File: config.mk
export PLATFORM = ihp-sg13g2
export DESIGN_NAME = conv_frame_ctrl
export DESIGN_NICKNAME = d
export VERILOG_FILES = /design/src/rtl/conv_frame_ctrl.sv
export SDC_FILE = /design/constraint.sdc
export NUM_CORES = 1
export LEC_CHECK = 0
export ABC_AREA = 1
export BUFFER_PORTS_ARGS = -buffer_cell sg13g2_buf_2
export CORE_MARGIN = 20
export CORE_UTILIZATION = 45
export DETAILED_ROUTE_END_ITERATION = 7
export HOLD_SLACK_MARGIN = 0.06
export PLACE_DENSITY = 0.66
export SETUP_SLACK_MARGIN = 0.4
export SYNTH_ARGS = -nofsm -noshare
export SYNTH_HDL_FRONTEND = slang
export SYNTH_SLANG_ARGS = --single-unit
File: constraint.sdc
create_clock -name clk -period 4.1 [get_ports clk]
set_clock_uncertainty 0.2 [all_clocks]
set_input_delay 0.615 -clock clk [delete_from_list [all_inputs] [get_ports clk]]
set_output_delay 0.615 -clock clk [all_outputs]
set_load 0.01 [all_outputs]
File: src/rtl/conv_frame_ctrl.sv
// Frame sequencer for a rate-1/2, 3-stage convolutional encoder.
// Collects a frame of information bits, streams them into the external
// encoder followed by zero tail bits, and registers each (c0, c1) pair
// with first/last framing flags. The encoder is held in reset between frames.
module conv_frame_ctrl #(
  parameter int MAX_LEN  = 64,
  parameter int LEN_W    = 7,
  parameter int TAIL_LEN = 2
) (
  input  logic             clk,
  input  logic             reset,
  input  logic             start,
  input  logic [LEN_W-1:0] frm_len,
  output logic             busy,
  output logic             len_err,
  input  logic             in_valid,
  output logic             in_ready,
  input  logic             in_bit,
  output logic             enc_rst,
  output logic             enc_b0,
  input  logic             enc_c0,
  input  logic             enc_c1,
  output logic             out_valid,
  output logic             out_c0,
  output logic             out_c1,
  output logic             out_first,
  output logic             out_last,
  output logic             done
);

  localparam int IDX_W = (MAX_LEN > 1) ? $clog2(MAX_LEN) : 1;

  typedef enum logic [2:0] {
    IDLE  = 3'd0,
    LOAD  = 3'd1,
    ENC   = 3'd2,
    TAIL  = 3'd3,
    DRAIN = 3'd4
  } state_t;

  state_t           state_q, state_d;
  logic [LEN_W-1:0] len_q, len_d;
  logic [LEN_W-1:0] cnt_q, cnt_d;
  logic [LEN_W-1:0] cnt_inc;
  logic             len_err_q, len_err_d;
  logic             enc_rst_q, enc_rst_d;
  logic             len_ok;
  logic             ready_c;
  logic             wr_en;
  logic             act_c;
  logic             first_c;
  logic             last_c;

  // Output pipeline: stage p1 lines up with the encoder's response,
  // the output registers follow one cycle later.
  logic             vld_p1_q, first_p1_q, last_p1_q;
  logic             out_valid_q, out_c0_q, out_c1_q;
  logic             out_first_q, out_last_q, done_q;

  logic             buf_q [MAX_LEN];

  assign len_ok  = (frm_len != '0) && (frm_len <= LEN_W'(MAX_LEN));
  assign ready_c = (state_q == LOAD) && (cnt_q < len_q);
  assign cnt_inc = cnt_q + LEN_W'(1);

  // Next-state logic: frame sequencing and the shared bit/cycle counter
  always_comb begin
    state_d   = state_q;
    len_d     = len_q;
    cnt_d     = cnt_q;
    len_err_d = 1'b0;
    wr_en     = 1'b0;
    case (state_q)
      IDLE: begin
        if (start) begin
          if (len_ok) begin
            len_d   = frm_len;
            cnt_d   = '0;
            state_d = LOAD;
          end else begin
            len_err_d = 1'b1;
          end
        end
      end
      LOAD: begin
        if (in_valid && ready_c) begin
          wr_en = 1'b1;
          if (cnt_inc == len_q) begin
            cnt_d   = '0;
            state_d = ENC;
          end else begin
            cnt_d = cnt_inc;
          end
        end
      end
      ENC: begin
        if (cnt_q == len_q - LEN_W'(1)) begin
          cnt_d   = '0;
          state_d = TAIL;
        end else begin
          cnt_d = cnt_inc;
        end
      end
      TAIL: begin
        if (cnt_q == LEN_W'(TAIL_LEN - 1)) begin
          cnt_d   = '0;
          state_d = DRAIN;
        end else begin
          cnt_d = cnt_inc;
        end
      end
      DRAIN: begin
        // Two cycles let the last tail pair reach the output registers
        if (cnt_q == LEN_W'(1)) begin
          cnt_d   = '0;
          state_d = IDLE;
        end else begin
          cnt_d = cnt_inc;
        end
      end
      default: begin
        cnt_d   = '0;
        state_d = IDLE;
      end
    endcase
    // Derived from the next state so the encoder reset is a clean flop output
    enc_rst_d = (state_d == IDLE) || (state_d == LOAD);
  end

  assign act_c   = (state_q == ENC) || (state_q == TAIL);
  assign first_c = (state_q == ENC) && (cnt_q == '0);
  assign last_c  = (state_q == TAIL) && (cnt_q == LEN_W'(TAIL_LEN - 1));

  // Control and output registers, cleared asynchronously
  always_ff @(posedge clk or negedge reset) begin
    if (!reset) begin
      state_q     <= IDLE;
      len_q       <= '0;
      cnt_q       <= '0;
      len_err_q   <= 1'b0;
      enc_rst_q   <= 1'b1;
      vld_p1_q    <= 1'b0;
      first_p1_q  <= 1'b0;
      last_p1_q   <= 1'b0;
      out_valid_q <= 1'b0;
      out_c0_q    <= 1'b0;
      out_c1_q    <= 1'b0;
      out_first_q <= 1'b0;
      out_last_q  <= 1'b0;
      done_q      <= 1'b0;
    end else begin
      state_q     <= state_d;
      len_q       <= len_d;
      cnt_q       <= cnt_d;
      len_err_q   <= len_err_d;
      enc_rst_q   <= enc_rst_d;
      // p1: bit driven last cycle is now visible on enc_c0/enc_c1
      vld_p1_q    <= act_c;
      first_p1_q  <= first_c;
      last_p1_q   <= last_c;
      // p2: capture the encoder pair; forced to zero when not valid
      out_valid_q <= vld_p1_q;
      out_c0_q    <= vld_p1_q & enc_c0;
      out_c1_q    <= vld_p1_q & enc_c1;
      out_first_q <= first_p1_q;
      out_last_q  <= last_p1_q;
      done_q      <= last_p1_q;
    end
  end

  // Frame buffer: pure data storage, overwritten on every accepted bit
  always_ff @(posedge clk) begin
    if (wr_en) begin
      buf_q[cnt_q[IDX_W-1:0]] <= in_bit;
    end
  end

  assign busy      = (state_q != IDLE);
  assign in_ready  = ready_c;
  assign len_err   = len_err_q;
  assign enc_rst   = enc_rst_q;
  assign enc_b0    = (state_q == ENC) ? buf_q[cnt_q[IDX_W-1:0]] : 1'b0;
  assign out_valid = out_valid_q;
  assign out_c0    = out_c0_q;
  assign out_c1    = out_c1_q;
  assign out_first = out_first_q;
  assign out_last  = out_last_q;
  assign done      = done_q;

endmodule
==> flow_metrics.env, run 1 <==
export IMPL_seqPwrFrac_pct=48.8
export IMPL_synth_cells=679
export IMPL_cts_root_buf="buf_8"
export IMPL_drive_above_1_share_pct=8.99
export IMPL_vias_per_cell=5.62
export IMPL_critPathMaxFanout=8
export IMPL_rsz0062_at_grt="false"
export IMPL_max_stage_delay_ns=0.27
export IMPL_initial_core_util_pct=47.2
export IMPL_ys_warn_count=1
export IMPL_gr_total_overflow=0
export IMPL_hold_violations=0
export IMPL_worstHoldPathCells=2
export IMPL_finalPower_mw=2.90
export IMPL_maxSlewHeadroom_pct=83.8
export IMPL_seq_area_frac_synth_pct=46.4
export IMPL_tapCellCount=0
export IMPL_clk_latency_ns=0.30
export IMPL_syn2layout_area_growth_pct=13.1
export IMPL_fmax_ghz=0.385
export IMPL_crit_type="reg -> out"
export IMPL_status="finished, violations left"
export IMPL_cap_violations=0
export IMPL_crit_top_cell="nand2_1"
export IMPL_violations="fanout limit"
export IMPL_power_share_clock_pct=29.7
export IMPL_vias=4504
export IMPL_setup_violations=0
export IMPL_r2r_end="buf_q[58]"
export IMPL_holdWs_ns=0.0719
export IMPL_wl_mm=16.7
export IMPL_synth_area_top_cells="dfrbpq_1 (46%), nand2_1 (20%), nand3_1 (6.4%), a22oi_1 (3.5%), buf_8 (3.4%)"
export IMPL_synth_cell_types=29
export IMPL_stdcell_count=801
export IMPL_antenna_left=0
export IMPL_wire_per_inst_um=20.9
export IMPL_cpMaxStageDelayCell="dfrbpq_1"
export IMPL_ff2ff_path_depth=11
export IMPL_cts_buffer_depth=2
export IMPL_hold_path_class="reg -> reg"
export IMPL_worst_ep_required_time_ns=3.28
export IMPL_fp_dieH_um=186
export IMPL_dieWidth_um=186
export IMPL_r2r_start="cnt_q[3]"
export IMPL_gp_congestion=0.465
export IMPL_place_inst=776
export IMPL_antenna_found_initial=0
export IMPL_grt_pass1_wl_mm=26.9
export IMPL_ctsResizeCount=0
export IMPL_r2r_setup_slack_ns=1.94
export IMPL_htreeDepth=4
export IMPL_vdd_drop_max_uv=6460
export IMPL_grt_use_total_pct=6.80
export IMPL_worst_slack_ns=1.50
export IMPL_coreArea_mm2=0.0203
export IMPL_cts_buffers=17
export IMPL_cp_top_family="simple AND/OR/NAND/NOR gates"
export IMPL_period_minus_slack_ns=2.60
export IMPL_crit_buf_inv=4
export IMPL_drc=0
export IMPL_drv_slew=0
export IMPL_path_clk_slew_ns=0.03
export IMPL_drt_first_pass_iters=4
export IMPL_cp_end_kind="output port"
export IMPL_power_leakage_nw=642
export IMPL_antenna_cells=0
export IMPL_cts_tree="done"
export IMPL_crit_end="enc_b0"
export IMPL_p_per_area_mw_per_mm2=267
export IMPL_p_sw_mw=0.756
export IMPL_clock_sinks=91
export IMPL_fillers=1164
export IMPL_yosys_area_top_type="dfrbpq_1"
export IMPL_worst_pin_slew_ns=0.406
export IMPL_fin_nets=812
export IMPL_synth_top_cell_area_share_pct=46.4
export IMPL_row_count=37
export IMPL_ys_ff_latch=91
export IMPL_hpwl_mm=13.1
export IMPL_p_int_mw=2.14
export IMPL_drv_fanout=1
export IMPL_ios=25
export IMPL_tns_ns=0
export IMPL_port_buffers=24
export IMPL_first_iter_violations=281
export IMPL_netSwitchingFraction_pct=26.1
export IMPL_grt_pass1_vias=4436
export IMPL_path_depth=12
export IMPL_crit_chain="inv_1 -> nand2_1 -> inv_1 -> buf_1 -> a22oi_1 -> nor2b_1 -> nand2b_1 -> nand2_1 -> nand2_1 -> nor2_1 -> a21oi_1 -> buf_2"
export IMPL_worstPathArrival_ns=1.78
export IMPL_grt_max_degree=17
export IMPL_pre_cts_ws_ns=1.80
export IMPL_power_frac_comb_pct=21.5
export IMPL_dieArea_mm2=0.0346
export IMPL_netlist_area_mm2=0.00960
export IMPL_cp_start_kind="register"
export IMPL_fin_crit_sh_pct=63.4
export IMPL_startpoint="cnt_q[2]"
export IMPL_syn_area_per_cell_um2=14.1
[layout make-up]
| cell class | count | area, um^2 | share of cell area [%] |
|---|---|---|---|
| Timing Repair Buffer | 89 | 717 | 6.60 |
| Inverter | 31 | 181 | 1.67 |
| Multi-Input combinational cell | 504 | 4270 | 39.3 |
| Clock buffer | 17 | 749 | 6.90 |
| Sequential cell | 91 | 4460 | 41.0 |
| Clock inverter | 5 | 27.2 | 0.251 |
| Tie cell | 64 | 464 | 4.28 |
[worst min-delay path, stage by stage, from the launching register on]
cell and delay [ns]:
dfrbpq_1 0.18, nand2_1 0.04, inv_1 0.02
[timing repair]
action                    in CTS  in global routing
setup buffers                  0                  0
hold buffers                   3                  0
hold endpoints to repair       3                  0
[worst min path at each step]
stage,startpoint,to,slack (ns)
2_1_floorplan,last_p1_q,done,-0.02
3_5_place_dp,first_p1_q,out_first,-0.01
6_report,vld_p1_q,out_c1,0.07
4_1_cts,vld_p1_q,out_c1,0.07
3_3_place_gp,last_p1_q,done,-0.02
5_1_grt,vld_p1_q,out_c1,0.09
[power by group through the flow]
| stage | Combinational, mW | Sequential, mW | Clock [mW] |
|---|---|---|---|
| 4_1_cts | 0.622 | 1.41 | 0.878 |
| 2_1_floorplan | 0.517 | 1.40 | 0 |
| 5_1_grt | 0.700 | 1.42 | 0.911 |
| 3_5_place_dp | 0.613 | 1.43 | 0 |
| 6_report | 0.623 | 1.41 | 0.860 |
| 3_3_place_gp | 0.599 | 1.42 | 0 |
[sequential cells by signal, indices dropped and copies added, names as in the netlist, 3 cells and up]
signal   cells
cnt_q        7
state_q      3
len_q        7
buf_q       64
[routing by layer]
layer	wire, um	track usage [%]	share of wire (%)	vias to the layer above
Metal3	7400	10.9	44	126
Metal4	833	0.327	5.0	0
Metal5	0	0	0	-
Metal1	-	-	-	2428
Metal2	8480	16.7	51	1950
[kinds of logic after synthesis]
family                 Yosys count  share of synthesized area, %
XOR/XNOR                        15                          2.27
other                            1                        0.0756
AND/OR/NAND/NOR                422                          35.1
flip-flops                      91                          46.4
multiplexers                     1                         0.189
AO/OA/AOI/OAI                   66                          6.87
buffers and inverters           83                          9.07
[Yosys cell counts, drive strengths merged]
master,number
nor2,32
nor3,16
nand3,68
xnor2,12
nand2,275
dfrbpq,91
inv,31
nor4,1
nor2b,20
mux2,1
o21ai,11
a21oi,24
and2,2
a22oi,31
buf,52
nand4,1
tiehi,1
xor2,3
nand2b,7
[placed cells by master (no fill, tap or decap), drive strengths merged, types with 2 or more instances in the layout]
cell	synthesis	final
buf	52	103
and2	2	2
a22oi	31	31
nand3	68	68
dlygate4sd3	0	3
xor2	3	3
nor2	32	32
o21ai	11	11
inv	31	36
tiehi	1	64
xnor2	12	12
nand2	275	275
nor3	16	16
nand2b	7	7
a21oi	24	24
nor2b	20	20
dfrbpq	91	91
[per-stage QoR]
stage | instance area, um^2 | util [%]
floorplan | 10100 | -
global placement | 10000 | 49.3
detailed placement | 10000 | 49.3
CTS | 10900 | 53.4
global route | 10900 | 53.4
finish | 10900 | 53.4
No activity file was read; power rests on OpenSTA's default activity.
==> run 2, diff against run 1 <==
- ABC_AREA: 1 -> 0
- PLACE_DENSITY: 0.66 -> 0.69
- clock period: 4.1 -> 2.2 ns (I/O delays scaled with it)
==> flow_metrics.env, run 2 <==
export IMPL_status="finished, violations left"
export IMPL_violations="fanout limit"
export IMPL_syn2layout_area_growth_pct=24.0
export IMPL_grt_pass1_wl_mm=25.4
export IMPL_yosys_area_top_type="dfrbpq_1"
export IMPL_cpMaxStageDelayCell="dfrbpq_2"
export IMPL_crit_buf_inv=3
export IMPL_grt_use_total_pct=6.70
export IMPL_seq_area_frac_synth_pct=50.0
export IMPL_row_count=36
export IMPL_fp_dieH_um=181
export IMPL_grt_max_degree=17
export IMPL_worstPathArrival_ns=1.50
export IMPL_vias=3782
export IMPL_final_cell_mix="dfrbpq_1 (87), mux2_1 (73), tiehi (64)"
export IMPL_placed_area_mm2=0.00956
export IMPL_synth_top_cell_area_share_pct=50.0
export IMPL_finalPower_mw=6.08
export IMPL_r2r_start="cnt_q[0]"
export IMPL_hold_path_class="reg -> reg"
export IMPL_cts_buffers=17
export IMPL_place_inst=549
export IMPL_cts_root_buf="buf_8"
export IMPL_startpoint="cnt_q[0]"
export IMPL_max_stage_delay_ns=0.25
export IMPL_dieArea_mm2=0.0327
export IMPL_antenna_found_initial=0
export IMPL_cts_buffer_depth=2
export IMPL_period_minus_slack_ns=2.03
export IMPL_wire_per_inst_um=26.4
export IMPL_dieWidth_um=181
export IMPL_ys_warn_count=1
export IMPL_crit_type="reg -> out"
export IMPL_synth_area_top_cells="dfrbpq_1 (50%), mux2_1 (15%), mux4_1 (6.8%), nand2_1 (5.3%), nor3_1 (2.0%)"
export IMPL_hpwl_mm=11.6
export IMPL_syn_area_per_cell_um2=19.3
export IMPL_grt_pass1_vias=3856
export IMPL_synth_cells=462
export IMPL_min_from="vld_p1_q"
export IMPL_largest_reg_flops=64
export IMPL_drt_first_pass_iters=4
export IMPL_fillers=964
export IMPL_worst_pin_slew_ns=0.460
export IMPL_path_clk_slew_ns=0.03
export IMPL_rsz0062_at_grt="true"
export IMPL_power_leakage_nw=583
export IMPL_vdd_drop_max_uv=6580
export IMPL_holdWs_ns=0.0736
export IMPL_r2r_setup_slack_ns=0.44
export IMPL_synthTopCellsByCount="dfrbpq_1 (91), mux2_1 (73), nand2_1 (65)"
export IMPL_fin_crit_sh_pct=92.5
export IMPL_fin_area_mm2=0.0111
export IMPL_crit_chain="buf_16 -> buf_2 -> mux4_1 -> mux2_1 -> a221oi_1 -> a21oi_2 -> buf_2"
export IMPL_p_per_area_mw_per_mm2=550
export IMPL_fmax_ghz=0.492
export IMPL_final_util_pct=57.8
export IMPL_netlist_area_mm2=0.00892
export IMPL_setup_violations=0
export IMPL_cp_end_kind="output port"
export IMPL_drv_fanout=1
export IMPL_stdcell_count=608
export IMPL_ys_ff_latch=91
export IMPL_antenna_cells=0
export IMPL_r2r_end="buf_q[8]"
export IMPL_worst_ep_required_time_ns=1.67
export IMPL_clk_latency_ns=0.29
export IMPL_gr_total_overflow=0
export IMPL_maxSlewHeadroom_pct=81.6
export IMPL_cp_top_family="multiplexers"
export IMPL_drv_slew=0
export IMPL_crit_end="enc_b0"
export IMPL_tns_ns=0
export IMPL_critPathMaxFanout=7
export IMPL_clock_sinks=91
export IMPL_synth_cell_types=34
export IMPL_ff2ff_path_depth=11
export IMPL_gp_congestion=0.507
export IMPL_yosysMostFrequentCell="dfrbpq_1"
export IMPL_path_depth=7
export IMPL_drc=0
export IMPL_worst_slack_ns=0.165
export IMPL_coreArea_mm2=0.0191
export IMPL_port_buffers=24
export IMPL_wl_mm=16.0
export IMPL_pre_cts_ws_ns=0.293
export IMPL_cap_violations=0
export IMPL_cts_tree="done"
export IMPL_initial_core_util_pct=46.6
export IMPL_fin_nets=619
export IMPL_first_iter_violations=235
export IMPL_tapCellCount=0
export IMPL_antenna_left=0
export IMPL_crit_top_cell="buf_2"
export IMPL_synth_main_ff_cell="dfrbpq_1"
export IMPL_cp_start_kind="register"
export IMPL_hold_violations=0
export IMPL_final_common_cell="dfrbpq_1"
export IMPL_htreeDepth=4
export IMPL_ios=25
export IMPL_vias_per_cell=6.22
export IMPL_drive_above_1_share_pct=16.6
## run 2: cell count changes after synthesis, sizes merged, moves of 10 or more
cell	change
nand3	-62
nor2	-14
inv	-17
a22oi	-26
mux2	+72
mux4	+16
a21oi	-10
xnor2	-10
and2	+11
buf	-15
nand2	-210
## run 2: how the worst min path moves through the flow
stage                     cells past startpoint  slack [ns]        end
after floorplan                               0       -0.02       done
after global placement                        0       -0.01  out_first
after detailed placement                      0       -0.01       done
after CTS                                     1        0.07  out_first
after global routing                          1        0.06   len_q[2]
final                                         1        0.07     out_c0
## run 2: worst reg2reg max path: stages, from the launching register on
cell,delay [ns]
dfrbpq_2,0.24
buf_1,0.09
buf_1,0.06
nand2b_1,0.10
nand3_1,0.07
a21oi_2,0.09
or4_1,0.22
buf_4,0.11
nor3_2,0.13
buf_8,0.12
nand2_1,0.07
mux2_1,0.15
## run 2: area by class of cell
| class | instances | area, um^2 | share of cell area, % |
|---|---|---|---|
| Timing Repair Buffer | 98 | 1070 | 9.71 |
| Clock inverter | 5 | 27.2 | 0.246 |
| Multi-Input combinational cell | 319 | 4210 | 38.0 |
| Inverter | 14 | 76.2 | 0.689 |
| Clock buffer | 17 | 749 | 6.77 |
| Tie cell | 64 | 464 | 4.20 |
| Sequential cell | 91 | 4470 | 40.4 |
## run 2: logic make-up (layout without fill, tap and decap cells)
logic type             count (synthesis)  count (layout)  synth area share [%]
AO/OA/AOI/OAI                         46              46                  5.29
XOR/XNOR                               5               5                 0.814
buffers and inverters                 51             134                  4.41
flip-flops                            91              91                  50.0
other                                  1              64                0.0814
AND/OR/NAND/NOR                      179             179                  17.8
multiplexers                          89              89                  21.7
## run 2: what timing repair did
item	CTS	global route
gates resized for setup	19	36
hold endpoints to repair	13	0
pin swaps	4	13
setup buffers	7	17
setup endpoints to repair	28	70
hold buffers	13	0
## run 2: metal layers
layer / track usage (%) / share of wire [%] / routed length (um)
Metal5: 0 / 0 / 0
Metal2: 17.8 / 55 / 8740
Metal3: 9.74 / 41 / 6540
Metal4: 0.232 / 4.7 / 748
## run 2: power breakdown
| part | switching, mW | internal (mW) | total (mW) |
|---|---|---|---|
| Clock | 0.495 | 1.09 | 1.59 |
| Sequential | 0.155 | 2.63 | 2.79 |
| Combinational | 0.839 | 0.868 | 1.71 |
==> run 3, diff against run 2 <==
- HOLD_SLACK_MARGIN: 0.06 -> 0.15
- TNS_END_PERCENT: not set -> 10
==> flow_metrics.env, run 3 (synthesized netlist as in run 2, its figures left out) <==
export IMPL_status="finished, violations left"
export IMPL_violations="fanout limit"
export IMPL_worstPathArrival_ns=1.52
export IMPL_wl_mm=17.2
export IMPL_grt_pass1_vias=4234
export IMPL_startpoint="cnt_q[2]"
export IMPL_htreeDepth=4
export IMPL_cp_end_kind="output port"
export IMPL_drc=0
export IMPL_fin_crit_sh_pct=93.0
export IMPL_cts_tree="done"
export IMPL_drive_above_1_share_pct=11.2
export IMPL_crit_top_cell="buf_2"
export IMPL_vdd_drop_max_uv=5830
export IMPL_finalPower_mw=6.19
export IMPL_first_iter_violations=249
export IMPL_clock_sinks=91
export IMPL_antenna_left=0
export IMPL_fmax_ghz=0.489
export IMPL_crit_chain="buf_2 -> buf_1 -> buf_2 -> mux2_1 -> a221oi_1 -> a21oi_2 -> buf_2"
export IMPL_fillers=923
export IMPL_maxSlewHeadroom_pct=83.1
export IMPL_row_count=36
export IMPL_vias_per_cell=6.06
export IMPL_coreArea_mm2=0.0191
export IMPL_drt_first_pass_iters=4
export IMPL_cp_start_kind="register"
export IMPL_hold_path_class="reg -> reg"
export IMPL_cp_top_family="buffers and inverters"
export IMPL_cts_root_buf="buf_8"
export IMPL_r2r_start="cnt_q[5]"
export IMPL_dieWidth_um=181
export IMPL_cpMaxStageDelayCell="dfrbpq_1"
export IMPL_drv_fanout=1
export IMPL_syn2layout_area_growth_pct=34.4
export IMPL_path_clk_slew_ns=0.03
export IMPL_vias=4061
export IMPL_worst_pin_slew_ns=0.425
export IMPL_rsz0062_at_grt="true"
export IMPL_hpwl_mm=11.6
export IMPL_setup_violations=0
export IMPL_crit_buf_inv=4
export IMPL_holdWs_ns=0.145
export IMPL_stdcell_count=670
export IMPL_power_leakage_nw=543
export IMPL_place_inst=549
export IMPL_antenna_found_initial=0
export IMPL_clk_latency_ns=0.29
export IMPL_hold_violations=0
export IMPL_period_minus_slack_ns=2.05
export IMPL_cap_violations=0
export IMPL_cts_buffers=17
export IMPL_critPathMaxFanout=8
export IMPL_ios=25
export IMPL_drv_slew=0
export IMPL_crit_type="reg -> out"
export IMPL_initial_core_util_pct=46.6
export IMPL_fin_nets=681
export IMPL_gp_congestion=0.507
export IMPL_fp_dieH_um=181
export IMPL_grt_pass1_wl_mm=27.7
export IMPL_gr_total_overflow=0
export IMPL_cts_buffer_depth=2
export IMPL_antenna_cells=0
export IMPL_p_per_area_mw_per_mm2=516
export IMPL_grt_max_degree=17
export IMPL_port_buffers=24
export IMPL_wire_per_inst_um=25.6
export IMPL_largest_reg_flops=64
export IMPL_final_cell_mix="dfrbpq_1 (87), dlygate4sd3_1 (81), mux2_1 (73)"
export IMPL_final_common_cell="dfrbpq_1"
export IMPL_min_from="len_q[5]"
export IMPL_max_stage_delay_ns=0.20
export IMPL_worst_ep_required_time_ns=1.67
export IMPL_grt_use_total_pct=7.26
export IMPL_tapCellCount=0
export IMPL_tns_ns=0
export IMPL_dieArea_mm2=0.0327
[run 3: cell types whose count changed in the layout (fill, tap and decap cells not counted), moves of 2 or more]
| cell | delta |
|---|---|
| nand2_2 | -10 |
| nand2_1 | +10 |
| dlygate4sd3_1 | +68 |
| and4_2 | -3 |
| nor3_2 | -6 |
| and4_1 | +3 |
| buf_8 | -3 |
| buf_2 | -2 |
| nor3_1 | +6 |
[run 3: worst paths after layout]
path	slack, ns	cells after the start	to
worst min-delay path	0.15	1	len_q[5]
worst max-delay path	0.15	7	enc_b0
min in group asynchronous	0.44	2	len_q[1]
worst min register to register	0.15	1	len_q[5]
worst max register to register	0.41	7	buf_q[48]
max in group asynchronous	0.91	4	out_valid
[run 3: power breakdown]
group          total (mW)  internal [mW]  switching (mW)
clock network        1.60           1.09           0.502
registers            2.78           2.63           0.148
logic                1.81          0.974           0.838
[run 3: worst reg2reg max path: stages, from the launching register on]
cell      delay, ns
dfrbpq_1       0.20
nand2b_1       0.13
a221oi_1       0.21
o21ai_1        0.14
nor2_2         0.18
and4_1         0.34
nand2_1        0.12
mux2_1         0.16
[run 3: area by class of cell]
cell class | instances | area, um^2 | area share, %
clock buffers | 17 | 749 | 6.25
clock inverters | 5 | 27.2 | 0.227
inverters | 14 | 76.2 | 0.636
multi-input cells | 319 | 4120 | 34.4
flip-flops and latches | 91 | 4470 | 37.2
tie cells | 64 | 464 | 3.87
repair buffers | 160 | 2090 | 17.4
[run 3: per-layer routing]
metal   track usage (%)  routed length (um)
Metal5                0                   8
Metal4            0.260                1070
Metal3             10.4                6960
Metal2             19.5                9120
[run 3: timing repair]
action / CTS / global route
resized for setup: 19 / 13
endpoints found under the setup margin: 28 / 64
hold buffers: 81 / 0
pin swaps: 2 / 9
setup buffers: 5 / 13
hold endpoints to repair: 83 / 0
gates cloned: 0 / 0
[run 3: per-stage QoR]
step,instance area (um^2),util (%),worst slack [ns]
after CTS,11800,61.8,0.168
after global placement,9560,49.9,0.286
after detailed placement,9560,49.9,0.293
final,12000,62.6,0.155
after floorplan,9380,-,0.486
after global routing,12000,62.6,0.0574
